$ cat config.mk
export PLATFORM = asap7
export DESIGN_NAME = dct_transpose_buf
export DESIGN_NICKNAME = d
export VERILOG_FILES = /design/src/rtl/dct_pkg.sv /design/src/rtl/dct_tp_bank.sv /design/src/rtl/dct_transpose_buf.sv
export SDC_FILE = /design/constraint.sdc
export NUM_CORES = 2
export LEC_CHECK = 0
export BUFFER_PORTS_ARGS = -buffer_cell BUFx2_ASAP7_75t_R
export CORE_MARGIN = 0.5
export CORE_UTILIZATION = 36
export CORNER = TC
export DETAILED_ROUTE_END_ITERATION = 16
export PLACE_DENSITY_LB_ADDON = 0.05
export SYNTH_ARGS = -nofsm -noshare
export SYNTH_HDL_FRONTEND = slang
export SYNTH_SLANG_ARGS = --single-unit
$ cat constraint.sdc
# times in ps, capacitances in fF
create_clock -name clk -period 400 [get_ports clk]
set_input_delay 80 -clock clk [delete_from_list [all_inputs] [get_ports clk]]
set_output_delay 80 -clock clk [all_outputs]
set_load 2 [all_outputs]
$ cat src/rtl/dct_pkg.sv
// Shared constants and types for the 8-point DCT/IDCT datapath
// (1-D transform stages and the row/column transpose buffer).
package dct_pkg;

    localparam int DCT_N      = 8;
    localparam int DCT_IDX_W  = 3;
    localparam int DCT_DATA_W = 16;

    localparam logic [DCT_IDX_W-1:0] DCT_LAST_IDX = DCT_IDX_W'(DCT_N - 1);

    typedef logic signed [DCT_DATA_W-1:0] dct_row_t [DCT_N];

endpackage

$ cat src/rtl/dct_tp_bank.sv
// One 8x8 element register bank: row-wide write port, column-wide
// combinational read port.
module dct_tp_bank
    import dct_pkg::*;
#(
    parameter int DATA_W = DCT_DATA_W,
    parameter int N      = DCT_N
) (
    input  logic                     clk,
    input  logic                     wr_en,
    input  logic [DCT_IDX_W-1:0]     wr_row,
    input  logic signed [DATA_W-1:0] wr_data [N],
    input  logic [DCT_IDX_W-1:0]     rd_col,
    output logic signed [DATA_W-1:0] rd_data [N]
);

    logic signed [DATA_W-1:0] mem [N][N];

    always_ff @(posedge clk) begin
        if (wr_en) begin
            for (int c = 0; c < N; c++) begin
                mem[wr_row][c] <= wr_data[c];
            end
        end
    end

    // Reading down a column is what performs the transpose.
    always_comb begin
        for (int r = 0; r < N; r++) begin
            rd_data[r] = mem[r][rd_col];
        end
    end

endmodule

$ cat src/rtl/dct_transpose_buf.sv
// Ping-pong 8x8 transpose buffer between the DCT row and column passes:
// rows are written into one bank while the other bank is read out by column.
module dct_transpose_buf
    import dct_pkg::*;
#(
    parameter int DATA_W = DCT_DATA_W,
    parameter int N      = DCT_N
) (
    input  logic                     clk,
    input  logic                     rst_n,
    input  logic signed [DATA_W-1:0] in_data [N],
    input  logic                     in_valid,
    output logic                     in_ready,
    output logic signed [DATA_W-1:0] out_data [N],
    output logic                     out_valid,
    input  logic                     out_ready,
    output logic                     out_first,
    output logic                     out_last
);

    logic [1:0]           full;
    logic [1:0]           full_nxt;
    logic                 wr_sel;
    logic                 rd_sel;
    logic [DCT_IDX_W-1:0] wr_cnt;
    logic [DCT_IDX_W-1:0] rd_cnt;

    logic wr_fire;
    logic rd_fire;
    logic wr_done;
    logic rd_done;

    logic signed [DATA_W-1:0] rd_data0 [N];
    logic signed [DATA_W-1:0] rd_data1 [N];

    assign in_ready  = !full[wr_sel];
    assign out_valid = full[rd_sel];

    assign wr_fire = in_valid && in_ready;
    assign rd_fire = out_valid && out_ready;
    assign wr_done = wr_fire && (wr_cnt == DCT_LAST_IDX);
    assign rd_done = rd_fire && (rd_cnt == DCT_LAST_IDX);

    dct_tp_bank #(.DATA_W(DATA_W), .N(N)) u_bank0 (
        .clk     (clk),
        .wr_en   (wr_fire && !wr_sel),
        .wr_row  (wr_cnt),
        .wr_data (in_data),
        .rd_col  (rd_cnt),
        .rd_data (rd_data0)
    );

    dct_tp_bank #(.DATA_W(DATA_W), .N(N)) u_bank1 (
        .clk     (clk),
        .wr_en   (wr_fire && wr_sel),
        .wr_row  (wr_cnt),
        .wr_data (in_data),
        .rd_col  (rd_cnt),
        .rd_data (rd_data1)
    );

    // Fill and drain completions always hit different banks, so both apply.
    always_comb begin
        full_nxt = full;
        if (wr_done) full_nxt[wr_sel] = 1'b1;
        if (rd_done) full_nxt[rd_sel] = 1'b0;
    end

    always_ff @(posedge clk) begin
        if (!rst_n) begin
            full   <= 2'b00;
            wr_sel <= 1'b0;
            rd_sel <= 1'b0;
            wr_cnt <= '0;
            rd_cnt <= '0;
        end else begin
            full <= full_nxt;
            if (wr_fire) begin
                wr_cnt <= wr_cnt + 1'b1;
                if (wr_done) wr_sel <= !wr_sel;
            end
            if (rd_fire) begin
                rd_cnt <= rd_cnt + 1'b1;
                if (rd_done) rd_sel <= !rd_sel;
            end
        end
    end

    always_comb begin
        for (int i = 0; i < N; i++) begin
            out_data[i] = rd_sel ? rd_data1[i] : rd_data0[i];
        end
    end

    assign out_first = (rd_cnt == '0);
    assign out_last  = (rd_cnt == DCT_LAST_IDX);

endmodule

==> metrics.md <==
| Metric | Value |
|---|---|
| Status | finished with violations |
| Violated checks | negative setup slack |
| Root buffer cell | BUFx16f |
| Hold wc startpoint | in_data[32] |
| Switching share of power | 0.241 |
| Power share of the clock group | 0.381 |
| Comb power frac | 0.145 |
| DRC viols | 0 |
| 1st-pass router iterations | 5 |
| Area share of and/or/nand/nor cells after synthesis | 0.196 |
| Largest net degree at the start of global routing | 77 |
| First-pass GRT wire length | roughly 65,000 um |
| Lkg Pwr | approximately 1600 nW |
| Final-stage net count | ~11,000 |
| I/O Buffers | approximately 260 |
| Crit Path Class | flip-flop to output pin |
| Vias | between 100k and 150k |
| Ports | approximately 260 |
| Worst Setup Slack, final | -176 ps |
| CP required | 320 ps |
| CTS Buffer Depth | 4 |
| Area Growth Syn to Fin | 8.97% |
| Max-cap viol count | 0 |
| Fmax | between 1500 and 2000 MHz |
| Tmin final | around 580 ps |
| Core ar. | roughly 3800 um^2 |
| Mapped Cells | ~10,000 |
| Dominant synthesized flop cell | DFFHQNx1 |
| Worst-skew pair later-pin latency | 132 ps |
| Pwr/cell area | roughly 11,000 nW/um^2 |
| Commonest non-fill, non-tap cells in the layout | 2,340 x AO21x1, 2,053 x DFFHQNx1, 1,754 x NOR2x1, 458 x AND2x2, 455 x BUFx3 |
| Final Cycle Share | 1.44 |
| Internal | roughly 0.012 W |
| Width of the die | 63.0 um |
| Vias/cell | just over 9 |
| Clock Pin Slew Worst Setup and Hold Paths | 17 ps |
| Non-Filler Instances | 11,268 |
| CTS H-tree lvls | 3 |
| Synth cell types | 41 |
| Yosys warning count | 1 |
| Data arrival, critical path | roughly 500 ps |
| Slew headroom | 0.228 |
| Total Die Area | approximately 4000 um^2 |
| Most common cell after layout, fill and taps aside | AO21x1 |
| Main combinational cell family by area after synthesis | compound AO/OA/AOI/OAI gates |
| Final Core Density | 0.394 |
| Final ANT Viol Nets | 0 |
| Endpoint class of the critical path | output pin |
| Complex-gate fraction of the synthesized area | 0.291 |
| Number of clock sinks | a little over 2,000 |
| Mean Syn Cell Area | between 0.1 and 0.15 um^2 |
| Placed insts | ~11,000 |
| Slowest CP cell | DFFHQNx3 |
| Max Slew Vio Count | 0 |
| CP startpoint kind | flip-flop |
| Adder-cell area share of the yosys netlist | 0 |
| # fillers | about 18,000 |
| Max VDD drop | 6700 uV |
| Clk_skew | 14.9 ps |
| RD Place Congestion | approximately 0.58 |
| Syn nets | 10,402 |
| Final Hold Viols | 0 |
| Total power | ~0.016 W |
| TritonCTS clock tree | built |
| Beginning of the critical path | rd_cnt[1]$_SDFFE_PN0P_ |
| Seq/Total Area, Yosys | 0.433 |
| GRT Total Usage | 0.142 |
| Vias in the first global route | ~84,000 |
| Reg-to-Reg Start | wr_cnt[0]$_SDFFE_PN0P_ |
| CTS buffer count | between 100 and 150 |
| Worst Tran Pin Value | 247 ps |
| Fraction of layout cells with a size suffix above 1 | 0.296 |
| RSZ-0062 raised after global routing | true |
| CP max FO | 11 |
| Hold Crit Class | input port to flip-flop |
| Die height | about 63 um |
| Async S/R FF share, synth | 0 |
| Drt first-iter violations | around 2,400 |
| Critical Path, Cell by Cell | BUFx4 > BUFx3 > AND2x4 > BUFx6f > AO21x1 > AO222x2 > AO32x1 > BUFx2 |
| # rows | between 200 and 250 |
| Drt total wl | between 40,000 and 50,000 um |
| Antenna diode count | 0 |
| Drt wl/cell | 4.38 um |
| Placed wire-length estimate | 32,300 um |
| Seq pwr share | 0.474 |
| Initial Util | 0.362 |
| Setup Viol. Count Final | between 100 and 150 |
| Xor/xnor share of the synthesized area | 0.000116 |
| CP max stage delay | 85 ps |
| FF+latch count, synth | 2,058 |
| Sw power | between 0.003 and 0.004 W |
| Total congestion overflow | 0 |
| Mapped cell area | approximately 1400 um^2 |
## kinds of logic after synthesis
group	after synthesis
DFF	2058
buffers and inverters	1383
xor gates and xnor gates	1
AOI/OAI and AO/OA	3749
and+or+nand+nor	3079
## power by group through the flow
stage          Sequential (W)  Clock [W]  Combinational (W)
5_1_grt               0.00776    0.00643            0.00249
2_1_floorplan         0.00789          0            0.00180
6_report              0.00774    0.00621            0.00237
3_5_place_dp          0.00793          0            0.00233
4_1_cts               0.00774    0.00625            0.00238
3_3_place_gp          0.00794          0            0.00232
## through the flow
stage	instance area, um^2	setup WS, ps	hold slack (ps)	setup TNS [ps]
floorplan	1390	76.5	63.3	0
global placement	1420	-54.8	64.6	-3433
detailed placement	1420	-51.9	64.6	-3219
CTS	1500	-193	0.0416	-23040
global route	1510	-190	11.0	-22883
finish	1510	-176	16.7	-20183
## per-layer routing
metal	vias up	track usage	wire (um)
M7	-	0	0
M6	0	0	1
M5	6	0.0165	794
M4	415	0.0412	4890
M3	5898	0.287	23300
M2	60022	0.348	20400
M1	35670	-	-
## worst paths after layout
path                                        to  slack (ps)  depth (start not counted)
setup / recovery                 out_data[119]        -176                          8
hold / removal    u_bank1.mem[6][32]$_DFFE_PP_          17                          2
setup reg to reg  u_bank0.mem[3][32]$_DFFE_PP_          29                          6
hold reg to reg   u_bank1.mem[3][14]$_DFFE_PP_          65                          2
## synth_stat cells (60+ instances only)
library cell  instances  area, um^2
AO21x1             2340         205
DFFHQNx1           2058         600
NOR2x1             1754         153
BUFx2               702        51.2
AND2x2              462        40.4
INVx1               311        13.6
OA211x2             277        32.3
OR3x1               255        22.3
AND3x1              228        19.9
OA21x2              224        22.9
BUFx3               209        18.3
OA222x2             206        36.0
OR2x2               203        17.8
OA31x2              195        42.6
AOI21x1             153        17.8
AO21x2              119        12.1
NAND2x1             116        10.1
OAI22x1             103        15.0
BUFx12f              60        15.7
## cell type report
type,instances,area (um^2),share of cell area
clock buffer,193,68.0,0.0450
inverter,317,14.6,0.00967
multi-input combinational,6829,675,0.447
timing repair inverter,2,0.233,0.000154
clock inverter,36,4.36,0.00289
timing repair buffer,1144,128,0.0846
sequential,2058,600,0.397
tap,689,20.1,0.0133
## repair_timing
action	CTS	global route
resized for setup	170	79
cloned	6	6
pin swaps	36	28
endpoints found under the hold margin	514	0
setup endpoints to repair	132	139
hold buffers	90	0
setup buffers	15	15
## critical path, delay by kind of cell, from the launching register on
family | cells | cell delay [ps]
AO/OA/AOI/OAI | 3 | 111
buffers and inverters | 4 | 130
flip-flops | 1 | 85
AND/OR/NAND/NOR | 1 | 32
## registers in the layout, indices dropped and copies added (netlist names)
signal / flops
wr_cnt: 3
u_bank1.mem: 1024
rd_sel: 1
u_bank0.mem: 1024
full: 2
rd_cnt: 3
wr_sel: 1
No activity file was read; power rests on OpenSTA's default activity.
